[config.mk]
export PLATFORM = asap7
export DESIGN_NAME = hamming74_codec
export DESIGN_NICKNAME = d
export VERILOG_FILES = /design/src/rtl/hamming74_pkg.sv /design/src/rtl/hamming74_codec_mod8_counter.sv /design/src/rtl/hamming74_codec.sv
export SDC_FILE = /design/constraint.sdc
export NUM_CORES = 1
export LEC_CHECK = 0
export ABC_AREA = 1
export BUFFER_PORTS_ARGS = -buffer_cell BUFx4_ASAP7_75t_R
export CAP_MARGIN = 20
export CORE_ASPECT_RATIO = 0.8
export CORE_MARGIN = 1.2
export CORE_UTILIZATION = 59
export CORNER = WC
export CTS_BUF_LIST = BUFx8_ASAP7_75t_R
export CTS_CLUSTER_SIZE = 14
export DETAILED_ROUTE_END_ITERATION = 10
export PLACE_DENSITY = 0.91
export SETUP_SLACK_MARGIN = 30.0
export SLEW_MARGIN = 20
export SYNTH_ARGS = -nofsm -noshare
export SYNTH_HDL_FRONTEND = slang
export SYNTH_SLANG_ARGS = --single-unit
[constraint.sdc]
# times in ps, capacitances in fF
create_clock -name clk -period 760 [get_ports clk]
set_input_delay 152 -clock clk [delete_from_list [all_inputs] [get_ports clk]]
set_output_delay 152 -clock clk [all_outputs]
set_load 2 [all_outputs]
[src/rtl/hamming74_pkg.sv]
// Shared widths, codeword bit positions and pure Hamming(7,4) helpers.
package hamming74_pkg;

  localparam int unsigned DATA_W = 4;
  localparam int unsigned CODE_W = 7;
  localparam int unsigned SYN_W  = 3;
  localparam int unsigned CNT_W  = 3;

  // Codeword bit index = Hamming position - 1
  localparam int unsigned POS_P1 = 0;
  localparam int unsigned POS_P2 = 1;
  localparam int unsigned POS_D0 = 2;
  localparam int unsigned POS_P4 = 3;
  localparam int unsigned POS_D1 = 4;
  localparam int unsigned POS_D2 = 5;
  localparam int unsigned POS_D3 = 6;

  function automatic logic [CODE_W-1:0] hamming74_encode(input logic [DATA_W-1:0] d);
    logic [CODE_W-1:0] c;
    c         = '0;
    c[POS_D0] = d[0];
    c[POS_D1] = d[1];
    c[POS_D2] = d[2];
    c[POS_D3] = d[3];
    c[POS_P1] = d[0] ^ d[1] ^ d[3];
    c[POS_P2] = d[0] ^ d[2] ^ d[3];
    c[POS_P4] = d[1] ^ d[2] ^ d[3];
    return c;
  endfunction

  // Returns {s4,s2,s1}; a nonzero value is the 1-based position of a single flipped bit
  function automatic logic [SYN_W-1:0] hamming74_syndrome(input logic [CODE_W-1:0] c);
    logic s1, s2, s4;
    s1 = c[0] ^ c[2] ^ c[4] ^ c[6];
    s2 = c[1] ^ c[2] ^ c[5] ^ c[6];
    s4 = c[3] ^ c[4] ^ c[5] ^ c[6];
    return {s4, s2, s1};
  endfunction

  function automatic logic [DATA_W-1:0] hamming74_extract(input logic [CODE_W-1:0] c);
    return {c[POS_D3], c[POS_D2], c[POS_D1], c[POS_D0]};
  endfunction

endpackage

[src/rtl/hamming74_codec_mod8_counter.sv]
// Free-running modulo-8 counter with enable and terminal-count flag.
module mod8_counter
  import hamming74_pkg::*;
(
  input  logic             clk,
  input  logic             rst,
  input  logic             ena,
  output logic [CNT_W-1:0] count,
  output logic             done
);

  logic [CNT_W-1:0] count_q, count_d;

  // Next count: advance when enabled, natural wrap 7 -> 0
  always_comb begin
    count_d = count_q;
    if (ena) count_d = count_q + CNT_W'(1);
  end

  // Count register with synchronous reset
  always_ff @(posedge clk) begin
    if (rst) count_q <= '0;
    else     count_q <= count_d;
  end

  assign count = count_q;
  assign done  = (count_q == '1);

endmodule

[src/rtl/hamming74_codec.sv]
// Hamming(7,4) encoder/decoder pair plus debug counter for the UART link.
module hamming74_codec
  import hamming74_pkg::*;
(
  input  logic              clk,
  input  logic              rst,
  input  logic              enc_ena,
  input  logic [DATA_W-1:0] enc_data_in,
  output logic [CODE_W-1:0] enc_code_out,
  output logic              enc_valid_out,
  input  logic              dec_ena,
  input  logic [CODE_W-1:0] dec_code_in,
  output logic [DATA_W-1:0] dec_data_out,
  output logic [SYN_W-1:0]  dec_syndrome_out,
  output logic [CNT_W-1:0]  dec_err_count,
  output logic              dec_valid_out,
  input  logic              cnt_ena,
  output logic [CNT_W-1:0]  cnt_count,
  output logic              cnt_done
);

  logic [CODE_W-1:0] enc_code_q, enc_code_d;
  logic              enc_valid_q, enc_valid_d;
  logic [DATA_W-1:0] dec_data_q, dec_data_d;
  logic [SYN_W-1:0]  dec_syn_q, dec_syn_d;
  logic [CNT_W-1:0]  dec_err_q, dec_err_d;
  logic              dec_valid_q, dec_valid_d;

  logic [SYN_W-1:0]  syn;
  logic [CODE_W-1:0] flip_mask;

  // Encoder next state: new codeword on request, otherwise hold code and drop valid
  always_comb begin
    enc_code_d  = enc_code_q;
    enc_valid_d = 1'b0;
    if (enc_ena) begin
      enc_code_d  = hamming74_encode(enc_data_in);
      enc_valid_d = 1'b1;
    end
  end

  // Decoder next state: correct the bit named by the syndrome and count corrections
  always_comb begin
    syn         = hamming74_syndrome(dec_code_in);
    flip_mask   = '0;
    dec_data_d  = dec_data_q;
    dec_syn_d   = dec_syn_q;
    dec_err_d   = dec_err_q;
    dec_valid_d = 1'b0;
    if (syn != '0) flip_mask = CODE_W'(1) << (syn - SYN_W'(1));
    if (dec_ena) begin
      dec_data_d  = hamming74_extract(dec_code_in ^ flip_mask);
      dec_syn_d   = syn;
      dec_valid_d = 1'b1;
      if (syn != '0) dec_err_d = dec_err_q + CNT_W'(1);
    end
  end

  // Encoder/decoder registers; reset overrides every enable
  always_ff @(posedge clk) begin
    if (rst) begin
      enc_code_q  <= '0;
      enc_valid_q <= 1'b0;
      dec_data_q  <= '0;
      dec_syn_q   <= '0;
      dec_err_q   <= '0;
      dec_valid_q <= 1'b0;
    end else begin
      enc_code_q  <= enc_code_d;
      enc_valid_q <= enc_valid_d;
      dec_data_q  <= dec_data_d;
      dec_syn_q   <= dec_syn_d;
      dec_err_q   <= dec_err_d;
      dec_valid_q <= dec_valid_d;
    end
  end

  mod8_counter u_cnt (
    .clk   (clk),
    .rst   (rst),
    .ena   (cnt_ena),
    .count (cnt_count),
    .done  (cnt_done)
  );

  assign enc_code_out     = enc_code_q;
  assign enc_valid_out    = enc_valid_q;
  assign dec_data_out     = dec_data_q;
  assign dec_syndrome_out = dec_syn_q;
  assign dec_err_count    = dec_err_q;
  assign dec_valid_out    = dec_valid_q;

endmodule

==> results of run 1 <==
final cells by class:
class,count,share of cell area
Tap cell,36,0.04293
Timing Repair Buffer,38,0.1586
Multi-Input combinational cell,95,0.4496
Clock buffer,4,0.02862
Inverter,32,0.05784
Sequential cell,22,0.2624
cell usage after synthesis:
cell | n | area share
XOR2x2 | 14 | 0.12
INVx1 | 31 | 0.070
BUFx2 | 5 | 0.019
NAND3x1 | 1 | 0.0083
XOR2x1 | 2 | 0.018
AND2x2 | 2 | 0.0090
NOR2x1 | 10 | 0.045
AOI21x1 | 14 | 0.084
OR3x1 | 2 | 0.0090
BUFx6f | 1 | 0.0075
NAND2x1 | 7 | 0.032
OA211x2 | 2 | 0.012
OAI21x1 | 10 | 0.060
AO21x1 | 4 | 0.018
INVx2 | 1 | 0.0030
AOI22x1 | 1 | 0.0075
AND3x1 | 2 | 0.0090
NAND2x2 | 2 | 0.015
XNOR2x2 | 2 | 0.017
OA21x2 | 19 | 0.10
BUFx3 | 1 | 0.0045
NOR2x2 | 1 | 0.0075
DFFHQNx1 | 22 | 0.33
sequential cells by signal, indices dropped and copies added, names as in the netlist:
signal,cells
dec_valid_out,1
u_cnt.count,3
enc_valid_out,1
dec_syndrome_out,3
enc_code_out,7
dec_err_count,3
dec_data_out,4
logic make-up (layout without fill, tap and decap cells):
family,after synthesis,in the layout,share of synthesized area
xor+xnor,18,18,0.1502
flops,22,22,0.3303
buf+inv,39,74,0.1036
compound gates,50,50,0.2815
simple gates,27,27,0.1344
final timing paths:
kind,end,slack (ps),cells after the start
worst min-delay path,dec_data_out[2]$_SDFFE_PP0P_,100,2
worst min register to register,dec_data_out[2]$_SDFFE_PP0P_,100,2
worst max register to register,u_cnt.count[2]$_SDFFE_PP0P_,512,4
worst max-delay path,cnt_done,336,3
cell usage in the layout, fill, tap and decap left out:
| cell type | count |
|---|---|
| OAI21x1 | 10 |
| AND2x2 | 2 |
| OR3x1 | 2 |
| AOI21x1 | 14 |
| NAND2x1 | 7 |
| AOI22x1 | 1 |
| INVx1 | 31 |
| NAND3x1 | 1 |
| OA21x2 | 19 |
| BUFx8 | 4 |
| NOR2x2 | 1 |
| NAND2x2 | 2 |
| INVx2 | 1 |
| AND3x1 | 2 |
| XOR2x2 | 14 |
| XNOR2x2 | 2 |
| AO21x1 | 4 |
| XOR2x1 | 2 |
| OA211x2 | 2 |
| DFFHQNx1 | 22 |
| BUFx4 | 38 |
| NOR2x1 | 10 |
report_power, final:
part / internal, mW / switching (mW) / leakage [nW]
clock network: 0.0140 / 0.00814 / 13.2
registers: 0.0298 / 0.00116 / 61.6
logic: 0.0134 / 0.0136 / 230
total: 0.0571 / 0.0229 / 305
routing by layer:
| metal | vias to the layer above | part of all wire | routed length [um] |
|---|---|---|---|
| M2 | 683 | 0.35 | 122 |
| M7 | - | 0 | 0 |
| M6 | 0 | 0 | 0 |
| M5 | 0 | 0.083 | 29 |
| M4 | 28 | 0.089 | 31 |
| M1 | 552 | - | - |
| M3 | 74 | 0.47 | 165 |
worst max-delay path, cell delays in order (launching register included):
cell and delay (ps):
DFFHQNx1 101, INVx1 31, AND3x1 39, BUFx4 37
==> run_results.csv, run 1 <==
group,metric,value,unit
finish,fin_area,24.45,sq um
clock_network,numCtsBuffers,3,
timing,holdWs,99.75,ps
clock_network,h-tree-depth,1,
floorplanning,die_w,8.814,um
global_route,gr-usage-m2,0.1361,
synthesis,ys_seq_elements,22,
finish,fin_nets,208,
clock_network,cts_resized,0,
finish,seqCellArea,6.415,sq um
global_route,use_m3,0.1428,
floorplanning,initial_utilization,0.6271,
critical_path,cp.required,608,ps
flow_run,cap_violations,0,
clock_network,insertion_delay,64,ps
clock_network,cts_setup_buffers,0,
floorplanning,num_rows,18,
timing,finalSetupTns,0,ps
placement,hpwl,299.3,um
finish,finalNonFillerCells,227,
timing,fin_crit,424.3,ps
pwr,ir_drop,1.280,mV
placement,place_inst,223,
global_route,grt_pass1_wl,603,um
global_route,grt_start_max_net_pins,15,
clock_network,clk_path_buf_depth,2,
synthesis,yosysSeqAreaShare,0.3303,
finish,syn2layout_area_growth,25.90,%
floorplanning,die_h,7.531,um
critical_path,reg2reg_from,"u_cnt.count[0]$_SDFFE_PP0P_",
finish,diodes,0,
synthesis,syn_nets,172,
placement,place_congestion,0.5049,
min_path,hp-start,"dec_data_out[2]$_SDFFE_PP0P_",
routing,vias_per_cell,5.890,
synthesis,ys_warn_count,1,
critical_path,arrival,272,ps
timing,setup_viol,0,
timing,final.period_utilization,0.5582,
timing,timing.final.ws_setup,335.7,ps
routing,wl_per_cell,1.537,um
clock_network,cts_tree,"built",
pwr,power_density,3285,nW/um^2
finish,multi_input_area,10.99,sq um
critical_path,crit_path_start,"u_cnt.count[1]$_SDFFE_PP0P_",
routing,drt_pass1_iterations,2,
timing,hold_viol,0,
critical_path,critPathMaxFanout,4,
clock_network,clkSlewWorstSetupHoldPaths,23,ps
run_status,status,"completed",
min_path,hp-class,"reg2reg",
placement,dpl_cell_area,23.75,sq um
timing,rsz0062_at_grt,"no",
placement,numPortBuffers,38,
routing,routed-via-count,1337,
global_route,grt_overflow_total,0,
floorplanning,boundaryPins,39,
timing,fin_worst_skew,0.2700,ps
finish,fill_cells,135,
routing,routed_wl,349,um
floorplanning,coreArea,30.97,sq um
timing,maxSlewViolCount,0,
timing,maxSlewHeadroom,0.6122,
synthesis,synth_cell_types,23,
synthesis,avgSynthCellArea,0.1245,sq um
routing,drtAntennaViolNets,0,
global_route,grt_use_total,0.06951,
global_route,grt-busiest-layer,"M3",
critical_path,start_kind,"register",
synthesis,netlist_instances,156,
critical_path,crit_type,"reg2out",
global_route,grt_util_m4,0.02847,
clock_network,postCtsHoldBufs,0,
routing,drc,0,
global_route,grt_pass1_vias,1360,
pwr,p_leak,304.5,nW
clock_network,cts_root_buf,"BUFx8",
placement,pre_cts_slack,300.7,ps
clock_network,cts.sinks,22,
routing,drt_iter0_drc,6,
floorplanning,die-area,66.38,sq um
critical_path,timing.critical_path.to_type,"output pin",
pwr,p_total,0.08031,mW
timing,tightest_slew,124.1,ps
timing,max_freq,2357,MHz
finish,fin_util,0.7895,
finish,layout-drive-gt1-share,0.4450,
synthesis,syn-cell-area,19.42,sq um
Note: power is estimated with default switching activity, not from simulation.
==> inputs of run 2 (changes only) <==
- CORE_UTILIZATION: 59 -> 55
- PLACE_DENSITY: 0.91 -> 0.86
- clock period: 760 -> 420 ps (I/O delays scaled with it)
==> run 2 against run 1 <==
  * Clock skew shrank 0.12 ps
  * Clock-buffer cell count shrank 1
  * Register-to-register slack lost 340 ps
==> run_results.csv, run 2 (synthesis gave the netlist of run 1 again) <==
group,metric,value,unit
routing,wl_m4,32,um
routing,drt_iter0_drc,16,
timing,setup_viol,0,
floorplanning,die-area,69.76,sq um
run_status,status,"completed",
global_route,grt_pass1_wl,592,um
timing,fin_crit,350.0,ps
critical_path,cp.required,336,ps
pwr,ir_drop,1.920,mV
timing,hold_viol,0,
clock_network,insertion_delay,63,ps
finish,final_cell_mix,"38 x BUFx4, 31 x INVx1, 22 x DFFHQNx1, 19 x OA21x2",
clock_network,clkSlewWorstSetupHoldPaths,22,ps
finish,fin_nets,208,
routing,routed-via-count,1363,
pwr,p_leak,301.2,nW
routing,routed_wl,348,um
routing,wl_per_cell,1.526,um
placement,place_congestion,0.4793,
critical_path,arrival,266,ps
global_route,grt_pass1_vias,1374,
critical_path,slowest_delay,99,ps
finish,largest_register_ffs,7,
critical_path,crit_type,"reg2out",
floorplanning,initial_utilization,0.5747,
routing,wl_m3,164,um
critical_path,critPathMaxFanout,4,
placement,hpwl,297.3,um
clock_network,clk_path_buf_depth,2,
floorplanning,num_rows,19,
global_route,grt_start_max_net_pins,15,
global_route,grt_use_total,0.06673,
pwr,combPwrFrac,0.356,
finish,layout-drive-gt1-share,0.4421,
clock_network,cts_tree,"built",
clock_network,cts_setup_buffers,0,
pwr,p_total,0.1380,mW
routing,m2Wirelength,124,um
global_route,grt_overflow_total,0,
timing,fin_worst_skew,0.1481,ps
timing,final.period_utilization,0.8333,
floorplanning,die_w,9.043,um
pwr,netSwitchingPower,0.04055,mW
clock_network,cts_resized,0,
routing,drc,0,
placement,numPortBuffers,38,
critical_path,timing.critical_path.to_type,"output pin",
routing,vias_per_cell,5.978,
timing,max_freq,2857,MHz
pwr,sw_frac_of_total,0.2939,
pwr,power_frac_seq,0.406,
floorplanning,die_h,7.714,um
finish,fin_util,0.7200,
routing,drt_pass1_iterations,2,
timing,finalSetupTns,0,ps
min_path,hp-class,"in2reg",
floorplanning,coreArea,33.80,sq um
routing,drtAntennaViolNets,0,
flow_run,cap_violations,0,
pwr,p_clk_frac,0.237,
routing,top_layer,"M5",
clock_network,cts_root_buf,"BUFx8",
timing,tightest_slew,132.6,ps
pwr,power_density,5671,nW/um^2
clock_network,h-tree-depth,1,
finish,fill_cells,185,
floorplanning,boundaryPins,39,
timing,rsz0062_at_grt,"no",
timing,maxSlewViolCount,0,
finish,syn2layout_area_growth,25.30,%
finish,diodes,0,
finish,layout_commonest_cell,"BUFx4",
clock_network,numCtsBuffers,3,
critical_path,start_kind,"register",
finish,multi_input_area,10.99,sq um
timing,maxSlewHeadroom,0.5856,
clock_network,cts.sinks,22,
finish,seqCellArea,6.415,sq um
pwr,internal-power,0.09714,mW
critical_path,cp_cell_sequence,"INVx1 > AND3x1 > BUFx4",
critical_path,cp_slowest_cell,"DFFHQNx1",
clock_network,postCtsHoldBufs,0,
## run 2: layout make-up
type,instances,share of cell area
multi-input cells,95,0.4518
inverters,32,0.05812
repair buffers,38,0.1594
clock buffers,3,0.02157
flip-flops and latches,22,0.2636
well taps,38,0.04554
## run 2: power by group through the flow
stage | sequential, mW | clock [mW] | combinational [mW]
after floorplan | 0.0573 | 0 | 0.0365
after global placement | 0.0575 | 0 | 0.0485
after detailed placement | 0.0576 | 0 | 0.0493
after CTS | 0.0561 | 0.0331 | 0.0495
after global routing | 0.0563 | 0.0345 | 0.0518
final | 0.0560 | 0.0328 | 0.0492
## run 2: metrics by stage
| step | hold WS (ps) | instances | worst slack, ps | cell area [sq um] |
|---|---|---|---|---|
| finish | 59.69 | 228 | 70.02 | 24.33 |
| floorplan | 87.37 | 156 | 67.10 | 19.42 |
| detailed placement | 98.22 | 225 | 26.16 | 23.81 |
| global placement | 97.78 | 225 | 34.16 | 23.81 |
| global route | 62.14 | 228 | 62.58 | 24.33 |
| CTS | 59.40 | 228 | 69.62 | 24.33 |
## run 2: final timing paths
path,from,end,slack [ps],depth (start not counted)
worst max-delay path,u_cnt.count[1]$_SDFFE_PP0P_,cnt_done,70,3
worst min-delay path,rst,dec_err_count[2]$_SDFFE_PP0P_,60,2
worst max register to register,u_cnt.count[0]$_SDFFE_PP0P_,u_cnt.count[2]$_SDFFE_PP0P_,175,4
worst min register to register,dec_data_out[0]$_SDFFE_PP0P_,dec_data_out[0]$_SDFFE_PP0P_,98,2
## run 2: worst max-delay path: cells and delay by family, from the launching register on
kind	cells	cell delay [ps]
and+or+nand+nor	1	39
DFF	1	99
buffers and inverters	2	65
## run 2: metal layers
layer / vias to the layer above / track usage
M1: 553 / -
M2: 716 / 0.1392
M3: 65 / 0.1335
M4: 29 / 0.02778
M5: 0 / 0.02574
M6: 0 / 0
M7: - / 0
==> inputs of run 3 (changes only) <==
- CORE_UTILIZATION: 55 -> 50
- PLACE_DENSITY: 0.86 -> 0.83
- clock period: 420 -> 300 ps (I/O delays scaled with it)
==> run 3 against run 2 <==
  * The run now ends with setup timing unresolved
  * Cell area is 15% higher
  * Power up 53%
  * Clock skew rose by 0.076 ps
  * Clock-buffer cell count unchanged
  * Non-clock buffer count is 33 higher
  * First-iteration DRC count down 56%
==> run_results.csv, run 3 (synthesis gave the netlist of run 1 again) <==
group,metric,value,unit
run_status,status,"finished with violations",
run_status,failed_checks,"setup timing",
routing,drt_iter0_drc,7,
finish,fin_area,27.91,sq um
critical_path,timing.critical_path.to_type,"output pin",
timing,final.period_utilization,1.014,
min_path,hp-start,"rst",
global_route,grt_pass1_wl,642,um
critical_path,ff2ff_setup_slack,27,ps
critical_path,crit_type,"reg2out",
global_route,grt_use_total,0.06748,
global_route,grt_overflow_total,0,
placement,place_congestion,0.5004,
routing,drt_pass1_iterations,3,
clock_network,numCtsBuffers,3,
critical_path,crit_path_start,"u_cnt.count[2]$_SDFFE_PP0P_",
timing,fin_worst_skew,0.2238,ps
clock_network,insertion_delay,64,ps
floorplanning,die-area,74.69,sq um
min_path,worstHoldEndpoint,"dec_err_count[2]$_SDFFE_PP0P_",
timing,setup_viol,2,
timing,rsz0062_at_grt,"yes",
timing,timing.final.ws_setup,-4.299,ps
timing,maxSlewHeadroom,0.7603,
min_path,hp-class,"in2reg",
floorplanning,die_h,7.974,um
finish,fin_util,0.7477,
timing,holdWs,33.70,ps
floorplanning,coreArea,37.32,sq um
finish,layout_commonest_cell,"BUFx4",
critical_path,start_kind,"register",
routing,vias_per_cell,5.667,
pwr,ir_drop,3.723,mV
clock_network,clkSlewWorstSetupHoldPaths,24,ps
pwr,p_leak,373.8,nW
critical_path,reg2regPathDepth,6,
finish,syn2layout_area_growth,43.69,%
finish,diodes,0,
clock_network,cts_root_buf,"BUFx8",
placement,dpl_cell_area,24.95,sq um
critical_path,cp.required,240,ps
routing,drc,0,
floorplanning,die_w,9.367,um
placement,hpwl,290.7,um
timing,tightest_slew,76.70,ps
floorplanning,boundaryPins,39,
finish,fin_nets,241,
critical_path,arrival,244,ps
clock_network,cts_tree,"built",
global_route,grt_pass1_vias,1480,
critical_path,rr_endpoint,"u_cnt.count[2]$_SDFFE_PP0P_",
floorplanning,num_rows,20,
timing,hold_viol,0,
global_route,grt_start_max_net_pins,14,
placement,numPortBuffers,38,
pwr,p_total,0.2115,mW
min_path,min_path_cells,2,
flow_run,cap_violations,0,
routing,routed-via-count,1496,
finish,largest_register_ffs,7,
finish,final_cell_mix,"26 x BUFx4, 25 x BUFx2, 24 x INVx1, 22 x DFFHQNx1, 19 x OA21x2",
finish,layout-drive-gt1-share,0.5714,
routing,routed_wl,392,um
timing,maxSlewViolCount,0,
pwr,power_density,7580,nW/um^2
clock_network,h-tree-depth,1,
timing,max_freq,3286,MHz
timing,fin_crit,304.3,ps
clock_network,clk_path_buf_depth,2,
clock_network,cts.sinks,22,
routing,wl_per_cell,1.485,um
critical_path,critPathMaxFanout,2,
floorplanning,initial_utilization,0.5203,
routing,drtAntennaViolNets,0,
critical_path,reg2reg_from,"u_cnt.count[0]$_SDFFE_PP0P_",
-- run 3: cell count changes in the layout (fill, tap and decap cells not counted), sizes merged --
cell / delta
BUF: +33
INV: +1
-- run 3: per-layer routing --
metal / part of all wire / routed length (um) / track usage
M7: 0 / 0 / 0
M6: 0 / 0 / 0
M5: 0.071 / 28 / 0.02606
M4: 0.082 / 32 / 0.02451
M3: 0.48 / 189 / 0.1408
M2: 0.36 / 140 / 0.1375
-- run 3: cell type report --
class	count	area, sq um
clock inverter	1	0.07290
sequential	22	6.415
inverter	32	1.516
multi-input combinational	95	11.17
fill	167	9.419
clock buffer	3	0.5249
timing repair buffer	71	7.042
tap	40	1.166
-- run 3: what timing repair did --
item / CTS / global route
pin swaps: 7 / 17
setup buffers: 12 / 8
hold endpoints to repair: 0 / 0
hold buffers: 0 / 0
gates resized for setup: 14 / 20
setup endpoints to repair: 15 / 21
-- run 3: where the power goes --
group / total, mW / internal (mW) / switching (mW) / leakage, nW
Combinational: 0.0842 / 0.0442 / 0.0397 / 301
Sequential: 0.0778 / 0.0754 / 0.00238 / 61.6
Clock: 0.0495 / 0.0277 / 0.0218 / 11.0
Total: 0.212 / 0.147 / 0.0639 / 374
-- run 3: per-stage QoR --
step,setup TNS [ps],setup slack (ps),std cells
finish,-5.307,-4.299,264
global route,-18.32,-12.66,264
CTS,-2.914,-1.607,256
detailed placement,-447.9,-64.55,240
global placement,-412.5,-58.31,240
floorplan,-73.28,-17.65,156
-- run 3: worst max-delay path, stage by stage (launching register included) --
cell      delay (ps)
DFFHQNx1          82
INVx1             26
AND3x1            44
BUFx6f            28
-- run 3: worst max-delay path by stage --
stage | end | slack (ps)
after floorplan | dec_data_out[3]$_SDFFE_PP0P_ | -18
after global placement | dec_err_count[0]$_SDFFE_PP0P_ | -58
after detailed placement | dec_err_count[0]$_SDFFE_PP0P_ | -65
after CTS | cnt_done | -2
after global routing | cnt_done | -13
final | cnt_done | -4
